==> config.mk <==
export PLATFORM = ihp-sg13g2
export DESIGN_NAME = pipe_stage_reg
export DESIGN_NICKNAME = d
export VERILOG_FILES = /design/src/rtl/pipe_stage_reg.sv
export SDC_FILE = /design/constraint.sdc
export NUM_CORES = 1
export LEC_CHECK = 0
export ABC_AREA = 1
export ABC_CLOCK_PERIOD_IN_PS = 1600
export BUFFER_PORTS_ARGS = -buffer_cell sg13g2_buf_2
export CAP_MARGIN = 20
export CELL_PAD_IN_SITES_DETAIL_PLACEMENT = 0
export CELL_PAD_IN_SITES_GLOBAL_PLACEMENT = 2
export CORE_MARGIN = 20
export CORE_UTILIZATION = 29
export DETAILED_ROUTE_END_ITERATION = 8
export PLACE_DENSITY_LB_ADDON = 0.1
export SLEW_MARGIN = 20
export SYNTH_ARGS = -nofsm -noshare
export SYNTH_HDL_FRONTEND = slang
export SYNTH_SLANG_ARGS = --single-unit
export TNS_END_PERCENT = 1
==> constraint.sdc <==
create_clock -name clk -period 1.6 [get_ports clk]
set_clock_uncertainty 0.05 [all_clocks]
set_input_delay 0.16 -clock clk [delete_from_list [all_inputs] [get_ports clk]]
set_output_delay 0.16 -clock clk [all_outputs]
set_load 0.03 [all_outputs]
==> src/rtl/pipe_stage_reg.sv <==
// Single pipeline register stage driven by a shared stall vector, with flush,
// bubble insertion, hold, illegal-stall detection and saturating event counters.
module pipe_stage_reg #(
    parameter int WIDTH  = 64,
    parameter int STAGE  = 1,
    parameter int NSTALL = 6,
    parameter int CNT_W  = 16
) (
    input  logic              clk,
    input  logic              rst,
    input  logic [NSTALL-1:0] stall,
    input  logic              flush,
    input  logic              clr_cnt,
    input  logic              in_valid,
    input  logic [WIDTH-1:0]  in_data,
    output logic              out_valid,
    output logic [WIDTH-1:0]  out_data,
    output logic [1:0]        st,
    output logic [CNT_W-1:0]  hold_cnt,
    output logic [CNT_W-1:0]  bubble_cnt,
    output logic [CNT_W-1:0]  flush_cnt,
    output logic              err
);

    typedef enum logic [1:0] {
        ST_EMPTY = 2'd0,
        ST_VALID = 2'd1,
        ST_HELD  = 2'd2
    } state_e;

    state_e            r_st;
    state_e            w_st_nxt;
    logic              r_valid;
    logic              w_valid_nxt;
    logic [WIDTH-1:0]  r_data;
    logic [WIDTH-1:0]  w_data_nxt;
    logic [CNT_W-1:0]  r_hold_cnt;
    logic [CNT_W-1:0]  r_bubble_cnt;
    logic [CNT_W-1:0]  r_flush_cnt;
    logic              r_err;
    logic              w_hold_ev;
    logic              w_bubble_ev;
    logic              w_flush_ev;
    logic              w_illegal;

    // Only our own stall bit and the downstream one matter.
    logic w_up_stall;
    logic w_dn_stall;
    logic w_unused_stall;
    assign w_up_stall     = stall[STAGE];
    assign w_dn_stall     = stall[STAGE+1];
    assign w_unused_stall = ^stall;

    function automatic logic [CNT_W-1:0] sat_inc(input logic [CNT_W-1:0] v);
        return (v == {CNT_W{1'b1}}) ? v : v + 1'b1;
    endfunction

    // NOTE: every signal gets a default before the priority chain so no path leaves it unassigned (no latch).
    always_comb begin
        w_valid_nxt = r_valid;
        w_data_nxt  = r_data;
        w_st_nxt    = r_st;
        w_hold_ev   = 1'b0;
        w_bubble_ev = 1'b0;
        w_flush_ev  = 1'b0;
        w_illegal   = 1'b0;
        if (flush) begin
            w_valid_nxt = 1'b0;
            w_data_nxt  = '0;
            w_st_nxt    = ST_EMPTY;
            w_flush_ev  = 1'b1;
        end else if (w_up_stall && !w_dn_stall) begin
            w_valid_nxt = 1'b0;
            w_data_nxt  = '0;
            w_st_nxt    = ST_EMPTY;
            w_bubble_ev = 1'b1;
        end else if (w_dn_stall) begin
            // Downstream stalled without us stalled is illegal but still must not overwrite.
            w_st_nxt    = (r_st == ST_EMPTY) ? ST_EMPTY : ST_HELD;
            w_hold_ev   = 1'b1;
            w_illegal   = !w_up_stall;
        end else begin
            w_valid_nxt = in_valid;
            w_data_nxt  = in_valid ? in_data : '0;
            w_st_nxt    = in_valid ? ST_VALID : ST_EMPTY;
        end
    end

    // NOTE: sequential state uses non-blocking assignments so all registers update together at the edge.
    always_ff @(posedge clk) begin
        if (rst) begin
            r_valid      <= 1'b0;
            r_data       <= '0;
            r_st         <= ST_EMPTY;
            r_hold_cnt   <= '0;
            r_bubble_cnt <= '0;
            r_flush_cnt  <= '0;
            r_err        <= 1'b0;
        end else begin
            r_valid <= w_valid_nxt;
            r_data  <= w_data_nxt;
            r_st    <= w_st_nxt;
            if (clr_cnt) begin
                r_hold_cnt   <= '0;
                r_bubble_cnt <= '0;
                r_flush_cnt  <= '0;
                r_err        <= 1'b0;
            end else begin
                if (w_hold_ev)   r_hold_cnt   <= sat_inc(r_hold_cnt);
                if (w_bubble_ev) r_bubble_cnt <= sat_inc(r_bubble_cnt);
                if (w_flush_ev)  r_flush_cnt  <= sat_inc(r_flush_cnt);
                if (w_illegal)   r_err        <= 1'b1;
            end
        end
    end

    assign out_valid  = r_valid;
    assign out_data   = r_data;
    assign st         = r_st;
    assign hold_cnt   = r_hold_cnt;
    assign bubble_cnt = r_bubble_cnt;
    assign flush_cnt  = r_flush_cnt;
    assign err        = r_err;

endmodule

==> metrics.log, run 1 <==
[metrics] combined area of the multi-input logic cells: 3940 um2
[metrics] maximum cell stage delay along the critical path: 0.19 ns
[metrics] reg-to-reg endpoint: bubble_cnt[11]
[metrics] share of the cycle needed by the critical path after routing: 1.00
[metrics] number of levels the H-tree was split into: 5
[metrics] cell types with the largest area share after synthesis: sg13g2_dfrbpq_1 56%, sg13g2_nand2_1 14%, sg13g2_o21ai_1 6.6%
[metrics] clock transition at the registers of the reported paths: 0.02 ns
[metrics] Min Clock Period, post-route: 1.60 ns
[metrics] number of distinct library cell variants in the gate-level netlist after synthesis: 27
[metrics] status: finished, violations left
[metrics] Clock Sinks: 116
[metrics] total wire length after detailed routing: 26400 um
[metrics] slowest stage cell, crit path: sg13g2_nand4_1
[metrics] capture endpoint of the worst hold path: err
[metrics] via count of the first global-routing pass: 5883
[metrics] Detail Route Antenna Nets: 0
[metrics] sort of element at the end of the critical path: register
[metrics] aggregate global-route resource usage: 0.0688
[metrics] CTS buffer count: 49
[metrics] total number of tap cells: 0
[metrics] slew at the pin closest to its max-slew limit: 0.279 ns
[metrics] number of cells produced by synthesis: 644
[metrics] startpoint of the most critical register-to-register path: bubble_cnt[0]
[metrics] Max-cap violations: 0
[metrics] Max Transition Viols Final: 0
[metrics] portion of the post-synthesis area used by sequential elements: 0.564
[metrics] highest ir drop seen on vdd: 0.00614 V
[metrics] Mapped Avg Cell Area: 15.6 um2
[metrics] synthesized-area fraction occupied by xor and xnor cells: 0.0259
[metrics] Worst R2R Setup Slack: -0.0006 ns
[metrics] startpoint-to-endpoint class of the critical path: register to register
[metrics] ys flop type: sg13g2_dfrbpq_1
[metrics] Port Buffers: 186
[metrics] netlist area before placement: 10100 um2
[metrics] total area of sequential cells: 5700 um2
[metrics] share of synthesized area spent on multiplexers: 0
[metrics] insertion delay to the later sink of the worst-skew pair: 0.36 ns
[metrics] count of standard-cell rows: 48
[metrics] DRC marker count from the first detailed-route iteration: 126
[metrics] filler cell count in the final layout: 2087
[metrics] critical hold path startpoint: stall[1]
[metrics] area overhead of the layout relative to synthesis: 59.6%
[metrics] peak clock frequency supported by timing: 625 MHz
[metrics] largest fanout on the critical path: 5
[metrics] crit-path most repeated cell: sg13g2_nor3_2
[metrics] Max Buffers Root-to-Sink: 3
[metrics] Worst Hold Path Cells: 4
[metrics] CP Buf/Inv Count: 1
[metrics] cell area after placement: 13200 um2
[metrics] ports placed on the boundary: 191
[metrics] first-pass GRT wire length: 40200 um
[metrics] Compound-Gate Fraction of Synth Area: 0.0956
[metrics] Die X: 226 um
[metrics] count of antenna diodes in the layout: 0
[metrics] Via-to-Cell Ratio: 4.77
[metrics] Startpoint Class: register
[metrics] share of the synthesized area in the top cell type: 0.564
[metrics] Pre-Repair DR Iteration Count: 4
[metrics] Tightest Hold Check Type: input port to register
[metrics] number of cells on the critical path: 11
[metrics] effective utilization at floorplan: 0.298
[metrics] Critical Path, Cell by Cell: nand2_2, nor3_2, nand4_1, nor3_2, nand4_1, nor3_2, nand3_1, nand2_2, buf_2, nand2_1, a21oi_1
[metrics] Crit path arrival time: 1.79 ns
[metrics] required time of the worst setup path: 1.79 ns
[metrics] Root Buffer Master: sg13g2_buf_8
[metrics] most instantiated library cell after synthesis: sg13g2_nand2_1
[metrics] wire length per cell: 22.9 um
[metrics] TritonCTS clock tree: built
[metrics] power per cell area: 532 nW/um2
[metrics] main combinational cell family by area after synthesis: simple AND/OR/NAND/NOR gates
[metrics] placeable core area: 33800 um2
[metrics] Worst Setup SP: bubble_cnt[0]
[metrics] number of antenna violations at the first check in global routing: 0
[metrics] biggest area consumer among synthesized cells: sg13g2_dfrbpq_1
[metrics] area of all placed cells without fillers: 16100 um2
[metrics] final RePlAce weighted congestion: 0.586
[metrics] largest net degree at the start of global routing: 17
[metrics] share of final-layout standard cells stronger than drive strength 1: 0.278
[metrics] final critical-path setup slack: -0.000613 ns
[metrics] number of synthesized register bits: 116
[metrics] RSZ-0062 raised after global routing: true
[metrics] cell family with most CP delay: simple AND/OR/NAND/NOR gates
[metrics] total via count in the routed design: 5480
[metrics] total DRC errors in the routed layout: 0
[metrics] die outline area: 51300 um2
[metrics] total design power: 8.56 mW
[metrics] count of warnings emitted by yosys: 1
[metrics] leftover overflow at the end of global routing: 0
[metrics] reported leakage power: 1200 nW
[metrics] height of the die: 226 um
[metrics] commonest cells in the netlist: 194 x sg13g2_nand2_1, 116 x sg13g2_dfrbpq_1, 73 x sg13g2_o21ai_1
[metrics] setup-violating endpoint count in the final report: 1
[metrics] detailed placement HPWL: 20400 um
[metrics] Post-layout nets: 1215
[metrics] basic-gate share of the synthesized area counting and, or, nand and nor cells: 0.257
[metrics] violated checks: fanout limit, setup timing
[metrics] final hold vios: 0
[metrics] pins over their fanout limit: 1
[metrics] count of cells along the worst register-to-register path: 11
[metrics] worst slew slack as a fraction of its limit: 0.889
-- logic make-up after synthesis --
family,after synthesis
flip-flops,116
buffers and inverters,79
XOR/XNOR,18
AO/OA/AOI/OAI,106
other,1
AND/OR/NAND/NOR,324
-- through the flow --
| stage | worst slack, ns | cells | utilization | hold slack, ns | TNS, ns |
|---|---|---|---|---|---|
| 6_report | -0.000613 | 1150 | 0.476 | 0.0273 | -0.000613 |
| 5_1_grt | -0.194 | 1150 | 0.476 | 0.0454 | -5.53 |
| 4_1_cts | -0.0170 | 1149 | 0.472 | 0.0197 | -0.0625 |
| 3_5_place_dp | -0.124 | 1008 | 0.389 | 0.240 | -0.744 |
| 3_3_place_gp | -0.0307 | 1008 | 0.389 | 0.237 | -0.244 |
| 2_1_floorplan | -0.153 | 759 | - | 0.169 | -5.25 |
-- where the power goes --
group / internal [mW] / switching (mW)
Combinational: 0.210 / 0.219
Sequential: 3.98 / 0.0125
Clock: 2.98 / 1.16
Total: 7.16 / 1.39
-- sequential cells by signal (all words and copies together), names as in the netlist --
register    cells
out_valid       1
bubble_cnt     16
st              2
hold_cnt       16
out_data       64
flush_cnt      16
err             1
-- routing by layer --
layer | wire length, um | track usage | vias up
Metal5 | 0 | 0 | -
Metal4 | 187 | 0 | 0
Metal3 | 11800 | 0.111 | 37
Metal2 | 14400 | 0.170 | 2390
Metal1 | - | - | 3053
-- worst register-to-register path: cells and delay by family, from the launching register on --
family / cells / stage delay (ns)
buf+inv: 1 / 0.11
flops: 1 / 0.18
simple gates: 9 / 1.06
compound gates: 1 / 0.06
-- area by class of cell --
class / count / area share
repair buffers: 368 / 0.236
clock inverters: 12 / 0.00406
tie cells: 116 / 0.0523
flip-flops and latches: 116 / 0.354
clock buffers: 49 / 0.0935
multi-input cells: 448 / 0.245
inverters: 41 / 0.0149
-- what timing repair did --
item	in CTS	in global routing
setup buffers	13	1
gates cloned	0	0
hold endpoints to repair	67	0
hold buffers	67	0
pin swaps	6	10
gates resized for setup	7	31
setup endpoints to repair	37	46
-- layout by cell type (no fill, tap or decap), drive strengths merged --
cell and n:
buf 350, inv 53, nor2 61, o21ai 73, tiehi 116, nand3 34, xnor2 15, nand4 6
or2 1, nand2b 3, dfrbpq 116, a22oi 1, dlygate4sd3 67, and3 1, nor2b 4, a21oi 32
xor2 3, nand2 200, nor3 14
-- worst max-delay path by stage --
| stage | endpoint |
|---|---|
| 3_3_place_gp | hold_cnt[14] |
| 2_1_floorplan | bubble_cnt[9] |
| 5_1_grt | bubble_cnt[3] |
| 6_report | bubble_cnt[11] |
| 3_5_place_dp | hold_cnt[14] |
| 4_1_cts | hold_cnt[14] |
No activity file was read; power rests on OpenSTA's default activity.
==> inputs of run 2 (changes only) <==
--- a/config.mk
+++ b/config.mk
@@ -5,14 +5,13 @@
 export SDC_FILE = /design/constraint.sdc
 export NUM_CORES = 1
 export LEC_CHECK = 0
-export ABC_AREA = 1
 export ABC_CLOCK_PERIOD_IN_PS = 1600
 export BUFFER_PORTS_ARGS = -buffer_cell sg13g2_buf_2
 export CAP_MARGIN = 20
 export CELL_PAD_IN_SITES_DETAIL_PLACEMENT = 0
 export CELL_PAD_IN_SITES_GLOBAL_PLACEMENT = 2
 export CORE_MARGIN = 20
-export CORE_UTILIZATION = 29
+export CORE_UTILIZATION = 30
 export DETAILED_ROUTE_END_ITERATION = 8
 export PLACE_DENSITY_LB_ADDON = 0.1
 export SLEW_MARGIN = 20
==> run 2 against run 1 <==
The flow finishes with violations (fanout limit). Clock-buffer cell count unchanged. Core utilization down 0.14 points. Largest cell class unchanged. Register-to-register slack better by 0.31 ns.
==> metrics.log, run 2 <==
[metrics] status: finished, violations left
[metrics] violated checks: fanout limit
[metrics] RSZ-0062 raised after global routing: false
[metrics] Root Buffer Master: sg13g2_buf_8
[metrics] count of standard-cell rows: 46 (-4.2%)
[metrics] wire length per cell: 24.9 um (+8.8%)
[metrics] total number of tap cells: 0 (unchanged)
[metrics] count of warnings emitted by yosys: 1 (unchanged)
[metrics] cell types with the largest area share after synthesis: sg13g2_dfrbpq_1 59%, sg13g2_a22oi_1 7.3%, sg13g2_inv_1 4.4%
[metrics] leftover overflow at the end of global routing: 0 (unchanged)
[metrics] Pre-Repair DR Iteration Count: 4 (unchanged)
[metrics] Post-layout nets: 1026 (-16%)
[metrics] area overhead of the layout relative to synthesis: 53.7%
[metrics] die outline area: 47700 um2 (-6.9%)
[metrics] sort of element at the end of the critical path: register
[metrics] number of levels the H-tree was split into: 5 (unchanged)
[metrics] Startpoint Class: register
[metrics] height of the die: 218 um (-3.5%)
[metrics] first-pass GRT wire length: 36300 um (-9.7%)
[metrics] Clock Sinks: 116 (unchanged)
[metrics] slew at the pin closest to its max-slew limit: 0.306 ns (+0.0272 ns)
[metrics] TritonCTS clock tree: built
[metrics] number of gates resized after CTS: 0 (-7)
[metrics] insertion delay to the later sink of the worst-skew pair: 0.36 ns (about the same)
[metrics] via count of the first global-routing pass: 5246 (-11%)
[metrics] Die X: 218 um (-3.5%)
[metrics] total DRC errors in the routed layout: 0 (unchanged)
[metrics] aggregate global-route resource usage: 0.0674 (-0.00138)
[metrics] most common library cell in the layout ignoring fill and taps: sg13g2_buf_2
[metrics] cell family with most CP delay: simple AND/OR/NAND/NOR gates
[metrics] CTS buffer count: 49 (unchanged)
[metrics] Mapped Avg Cell Area: 18.1 um2 (+15%)
[metrics] Port Buffers: 186 (unchanged)
[metrics] Critical Path, Cell by Cell: and4_1, and3_1, buf_1, nand4_1, mux2_1
[metrics] Detail Route Antenna Nets: 0 (unchanged)
[metrics] power per cell area: 573 nW/um2 (+7.6%)
[metrics] ports placed on the boundary: 191 (unchanged)
[metrics] total negative slack: 0 ns (+0.000613 ns)
[metrics] largest net degree at the start of global routing: 17 (unchanged)
[metrics] share of the synthesized area in the top cell type: 0.595 (+0.0308)
[metrics] number of cells produced by synthesis: 529 (-18%)
[metrics] netlist area before placement: 9560 um2 (-5.1%)
[metrics] share of the cycle needed by the critical path after routing: 0.809 (-0.192)
[metrics] total design power: 8.41 mW (-1.7%)
[metrics] flip-flop count of the largest register, all copies and words added: 64 (unchanged)
[metrics] Tightest Hold Check Type: input port to register
[metrics] Max-cap violations: 0 (unchanged)
[metrics] most instantiated library cell after synthesis: sg13g2_dfrbpq_1
[metrics] required time of the worst setup path: 1.80 ns (about the same)
[metrics] placeable core area: 31000 um2 (-8.4%)
[metrics] setup-violating endpoint count in the final report: 0 (-1)
[metrics] Via-to-Cell Ratio: 5.11 (+7.3%)
[metrics] detailed placement HPWL: 18800 um (-7.9%)
[metrics] DRC marker count from the first detailed-route iteration: 204 (+62%)
[metrics] portion of the post-synthesis area used by sequential elements: 0.595 (+0.0308)
[metrics] clock transition at the registers of the reported paths: 0.02 ns (about the same)
[metrics] slowest stage cell, crit path: sg13g2_dfrbpq_1
[metrics] number of antenna violations at the first check in global routing: 0 (unchanged)
[metrics] effective utilization at floorplan: 0.309 (+0.0105)
[metrics] number of distinct library cell variants in the gate-level netlist after synthesis: 32 (+19%)
[metrics] total wire length after detailed routing: 24000 um (-9.1%)
[metrics] ys flop type: sg13g2_dfrbpq_1
[metrics] number of synthesized register bits: 116 (unchanged)
[metrics] commonest non-fill, non-tap cells in the layout: 195 x sg13g2_buf_2, 116 x sg13g2_dfrbpq_1, 116 x sg13g2_tiehi
[metrics] maximum cell stage delay along the critical path: 0.24 ns (+0.05 ns)
[metrics] reported leakage power: 1110 nW (-7.5%)
[metrics] largest fanout on the critical path: 8 (+3)
[metrics] post-CTS setup buffer count: 0 (-13)
[metrics] biggest area consumer among synthesized cells: sg13g2_dfrbpq_1
[metrics] Max Transition Viols Final: 0 (unchanged)
[metrics] Max Buffers Root-to-Sink: 3 (unchanged)
[metrics] highest ir drop seen on vdd: 0.0134 V (+120%)
[metrics] count of antenna diodes in the layout: 0 (unchanged)
[metrics] Crit path arrival time: 1.49 ns (-0.30 ns)
[metrics] Min Clock Period, post-route: 1.29 ns (-0.307 ns)
[metrics] peak clock frequency supported by timing: 773 MHz (+24%)
[metrics] worst slew slack as a fraction of its limit: 0.878 (-0.0108)
[metrics] final RePlAce weighted congestion: 0.551 (-6.0%)
[metrics] total via count in the routed design: 4915 (-10%)
[metrics] share of final-layout standard cells stronger than drive strength 1: 0.263 (-0.0150)
[metrics] final hold vios: 0 (unchanged)
[metrics] startpoint-to-endpoint class of the critical path: register to register
[metrics] commonest cells in the netlist: 116 x sg13g2_dfrbpq_1, 78 x sg13g2_inv_1, 64 x sg13g2_a22oi_1
[metrics] pins over their fanout limit: 1 (unchanged)
[metrics] CP Buf/Inv Count: 1 (unchanged)
==> run 2: cell families after synthesis <==
group,synth area share
simple gates,0.169
buf+inv,0.0790
other cells,0.000759
flops,0.595
xor+xnor,0.00152
compound gates,0.138
mux,0.0171
==> run 2: metrics by stage <==
step	utilization	area, um2	std cells	hold WS, ns	worst slack [ns]
finish	0.475	14700	961	0.0333	0.306
global route	0.475	14700	961	0.0500	0.196
floorplan	-	10400	644	0.235	0.345
CTS	0.475	14700	961	0.0151	0.290
detailed placement	0.390	12100	836	0.240	0.159
global placement	0.390	12100	836	0.237	0.187
==> run 2: cell type report <==
class,instances,area [um2]
tie cells,116,842
inverters,78,425
flip-flops and latches,116,5680
fillers,1867,16300
clock buffers,49,1500
repair buffers,292,3060
clock inverters,12,65.3
multi-input cells,298,3110
==> run 2: worst paths after layout <==
path	depth (start not counted)	start	slack [ns]	endpoint
setup / recovery	5	bubble_cnt[3]	0.31	bubble_cnt[8]
hold / removal	4	stall[1]	0.03	err
setup reg to reg	5	bubble_cnt[3]	0.31	bubble_cnt[8]
hold reg to reg	2	out_data[7]	0.24	out_data[7]
==> run 2: worst register-to-register path, stage delays in order (launching register included) <==
cell	delay, ns
sg13g2_dfrbpq_1	0.24
sg13g2_and4_1	0.21
sg13g2_and3_1	0.23
sg13g2_buf_1	0.15
sg13g2_nand4_1	0.15
sg13g2_mux2_1	0.16
==> run 2: timing repair <==
action                                 in CTS  in global routing
setup endpoints to repair                   0                  0
endpoints found under the hold margin      64                  0
hold buffers                               64                  0
==> run 2: where the power goes <==
| part | total [mW] | switching (mW) | internal (mW) |
|---|---|---|---|
| Clock | 4.14 | 1.16 | 2.98 |
| Sequential | 3.97 | 0.00941 | 3.96 |
| Combinational | 0.301 | 0.141 | 0.160 |
| Total | 8.41 | 1.31 | 7.10 |
==> run 2: per-layer routing <==
layer	up-vias	global-route usage	routed length (um)
Metal5	-	0	0
Metal4	0	0.00194	560
Metal3	65	0.103	10200
Metal2	2163	0.173	13200
Metal1	2687	-	-
==> inputs of run 3 (changes only) <==
--- a/config.mk
+++ b/config.mk
@@ -5,13 +5,14 @@
 export SDC_FILE = /design/constraint.sdc
 export NUM_CORES = 1
 export LEC_CHECK = 0
-export ABC_CLOCK_PERIOD_IN_PS = 1600
+export ABC_AREA = 1
+export ABC_CLOCK_PERIOD_IN_PS = 1100
 export BUFFER_PORTS_ARGS = -buffer_cell sg13g2_buf_2
 export CAP_MARGIN = 20
 export CELL_PAD_IN_SITES_DETAIL_PLACEMENT = 0
 export CELL_PAD_IN_SITES_GLOBAL_PLACEMENT = 2
 export CORE_MARGIN = 20
-export CORE_UTILIZATION = 30
+export CORE_UTILIZATION = 29
 export DETAILED_ROUTE_END_ITERATION = 8
 export PLACE_DENSITY_LB_ADDON = 0.1
 export SLEW_MARGIN = 20
==> constraint.sdc (replaced) <==
create_clock -name clk -period 1.1 [get_ports clk]
set_clock_uncertainty 0.05 [all_clocks]
set_input_delay 0.11 -clock clk [delete_from_list [all_inputs] [get_ports clk]]
set_output_delay 0.11 -clock clk [all_outputs]
set_load 0.03 [all_outputs]
==> run 3 against run 2 <==
The run ends with fanout limit, setup timing unresolved. Non-clock buffer count increased by 124. First-iteration DRC count is 38% lower. Core utilization is 1.7 points higher. Setup slack worse by 0.85 ns. Critical endpoint is now flush_cnt[7].
==> metrics.log, run 3 (same netlist as run 1, synthesis figures left out) <==
[metrics] total DRC errors in the routed layout: 0 (unchanged)
[metrics] RSZ-0062 raised after global routing: true
[metrics] largest fanout on the critical path: 2 (-6)
[metrics] Port Buffers: 186 (unchanged)
[metrics] setup-violating endpoint count in the final report: 48 (+48)
[metrics] startpoint-to-endpoint class of the critical path: register to register
[metrics] Clock Sinks: 116 (unchanged)
[metrics] placeable core area: 33800 um2 (+9.1%)
[metrics] Max Buffers Root-to-Sink: 3 (unchanged)
[metrics] first-pass GRT wire length: 40700 um (+12%)
[metrics] area overhead of the layout relative to synthesis: 64.9%
[metrics] pins over their fanout limit: 1 (unchanged)
[metrics] Die X: 226 um (+3.6%)
[metrics] length of routed wiring on Metal2: 14400 um (+9.0%)
[metrics] aggregate global-route resource usage: 0.0695 (+0.00204)
[metrics] status: finished, violations left
[metrics] most common library cell in the layout ignoring fill and taps: sg13g2_buf_2
[metrics] largest net degree at the start of global routing: 17 (unchanged)
[metrics] Post-layout nets: 1263 (+23%)
[metrics] Detail Route Antenna Nets: 0 (unchanged)
[metrics] via count of the first global-routing pass: 6136 (+17%)
[metrics] routed wl Metal4: 251 um (-55%)
[metrics] crit-path most repeated cell: sg13g2_buf_1
[metrics] total via count in the routed design: 5633 (+15%)
[metrics] final critical-path setup slack: -0.539 ns (-0.845 ns)
[metrics] flip-flop count of the largest register, all copies and words added: 64 (unchanged)
[metrics] Crit path arrival time: 1.84 ns (+0.35 ns)
[metrics] ports placed on the boundary: 191 (unchanged)
[metrics] reported leakage power: 1180 nW (+6.4%)
[metrics] worst slew slack as a fraction of its limit: 0.911 (+0.0333)
[metrics] insertion delay to the later sink of the worst-skew pair: 0.36 ns (about the same)
[metrics] cell area after placement: 13600 um2 (+13%)
[metrics] sort of element at the end of the critical path: register
[metrics] length of routed Metal3 wiring: 12000 um (+17%)
[metrics] peak clock frequency supported by timing: 610 MHz (-21%)
[metrics] Min Clock Period, post-route: 1.64 ns (+0.345 ns)
[metrics] total number of tap cells: 0 (unchanged)
[metrics] Core Util, Final: 0.492 (+0.0174)
[metrics] area of all placed cells without fillers: 16600 um2 (+13%)
[metrics] Max-cap violations: 0 (unchanged)
[metrics] violated checks: fanout limit, setup timing
[metrics] Max Transition Viols Final: 0 (unchanged)
[metrics] detailed placement HPWL: 20800 um (+11%)
[metrics] Critical Path, Cell by Cell: nand2_2, nor2_2, nand4_1, buf_1, buf_1, buf_1, buf_1, buf_1, buf_1, buf_1, buf_1, buf_1, buf_1, buf_1, nor3_2, nand3_1, nand2_1, nor2_1
[metrics] number of levels the H-tree was split into: 5 (unchanged)
[metrics] number of antenna violations at the first check in global routing: 0 (unchanged)
[metrics] cell family with most CP delay: buffers and inverters
[metrics] DRC marker count from the first detailed-route iteration: 127 (-38%)
[metrics] TritonCTS clock tree: built
[metrics] required time of the worst setup path: 1.30 ns (-0.50 ns)
[metrics] effective utilization at floorplan: 0.298 (-0.0105)
[metrics] count of standard-cell rows: 48 (+4.3%)
[metrics] final hold vios: 0 (unchanged)
[metrics] leftover overflow at the end of global routing: 0 (unchanged)
[metrics] highest ir drop seen on vdd: 0.0105 V (-22%)
[metrics] share of final-layout standard cells stronger than drive strength 1: 0.281 (+0.0180)
[metrics] slew at the pin closest to its max-slew limit: 0.223 ns (-0.0836 ns)
[metrics] Via-to-Cell Ratio: 4.70 (-8.1%)
[metrics] CTS buffer count: 49 (unchanged)
[metrics] CP Buf/Inv Count: 11 (+10)
[metrics] slowest stage cell, crit path: sg13g2_dfrbpq_2
[metrics] total wire length after detailed routing: 26600 um (+11%)
[metrics] maximum cell stage delay along the critical path: 0.18 ns (-0.06 ns)
[metrics] clock transition at the registers of the reported paths: 0.02 ns (about the same)
[metrics] wire length per cell: 22.2 um (-11%)
[metrics] Tightest Hold Check Type: input port to register
[metrics] count of antenna diodes in the layout: 0 (unchanged)
[metrics] minimum hold slack: 0.0313 ns (-0.00195 ns)
[metrics] Startpoint Class: register
[metrics] die outline area: 51300 um2 (+7.4%)
[metrics] Root Buffer Master: sg13g2_buf_8
[metrics] Pre-Repair DR Iteration Count: 4 (unchanged)
[metrics] commonest non-fill, non-tap cells in the layout: 203 x sg13g2_buf_2, 184 x sg13g2_nand2_1, 123 x sg13g2_buf_1
[metrics] power per cell area: 750 nW/um2 (+31%)
[metrics] final RePlAce weighted congestion: 0.580 (+5.2%)
[metrics] share of the cycle needed by the critical path after routing: 1.49 (+0.681)
[metrics] height of the die: 226 um (+3.6%)
run 3: changes by cell type in the layout (fill, tap and decap cells not counted), sizes merged, moves of 14 or more:
cell / change
inv: -37
xnor2: +14
and2: -17
nor2: +34
a22oi: -63
nand3: +16
buf: +121
o21ai: +50
nand2: +185
run 3: report_power, final:
part           internal [mW]  switching (mW)
Clock                   4.33            1.68
Sequential              5.78          0.0171
Combinational          0.329           0.325
Total                   10.4            2.03
run 3: worst paths after layout:
check / startpoint / endpoint / slack, ns / cells after the start
setup / recovery: flush_cnt[0] / flush_cnt[7] / -0.54 / 18
hold reg to reg: out_data[6] / out_data[6] / 0.24 / 2
hold / removal: clr_cnt / hold_cnt[7] / 0.03 / 5
setup reg to reg: flush_cnt[0] / flush_cnt[7] / -0.54 / 18
run 3: layer usage:
layer / GRT usage / part of all wire
Metal5: 0 / 0
Metal4: 0 / 0.0094
Metal3: 0.112 / 0.45
Metal2: 0.172 / 0.54
run 3: final cells by class:
cell class / count / area, um2
timing repair buffer: 416 / 4350
sequential: 116 / 5700
clock inverter: 12 / 65.3
multi-input combinational: 448 / 3920
clock buffer: 49 / 1500
inverter: 41 / 245
fill: 2036 / 17200
tie: 116 / 842
run 3: repair_timing:
item / CTS / global route
gates resized for setup: 21 / 25
pin swaps: 9 / 9
hold endpoints to repair: 67 / 0
gates cloned: 0 / 0
hold buffers: 67 / 0
setup buffers: 14 / 1
endpoints found under the setup margin: 48 / 99
run 3: worst register-to-register path, delay by kind of cell, from the launching register on:
family,cells,stage delay [ns]
buffers and inverters,11,0.73
DFF,1,0.18
and+or+nand+nor,7,0.56
run 3: per-stage QoR:
stage	cells	setup TNS [ns]	total power [mW]	setup WS (ns)
after floorplan	759	-29.06	6.08	-0.653
after global placement	1056	-23.07	6.33	-0.587
after detailed placement	1056	-25.22	6.33	-0.601
after CTS	1197	-23.20	12.6	-0.562
after global routing	1198	-30.29	12.9	-0.710
final	1198	-21.42	12.5	-0.539
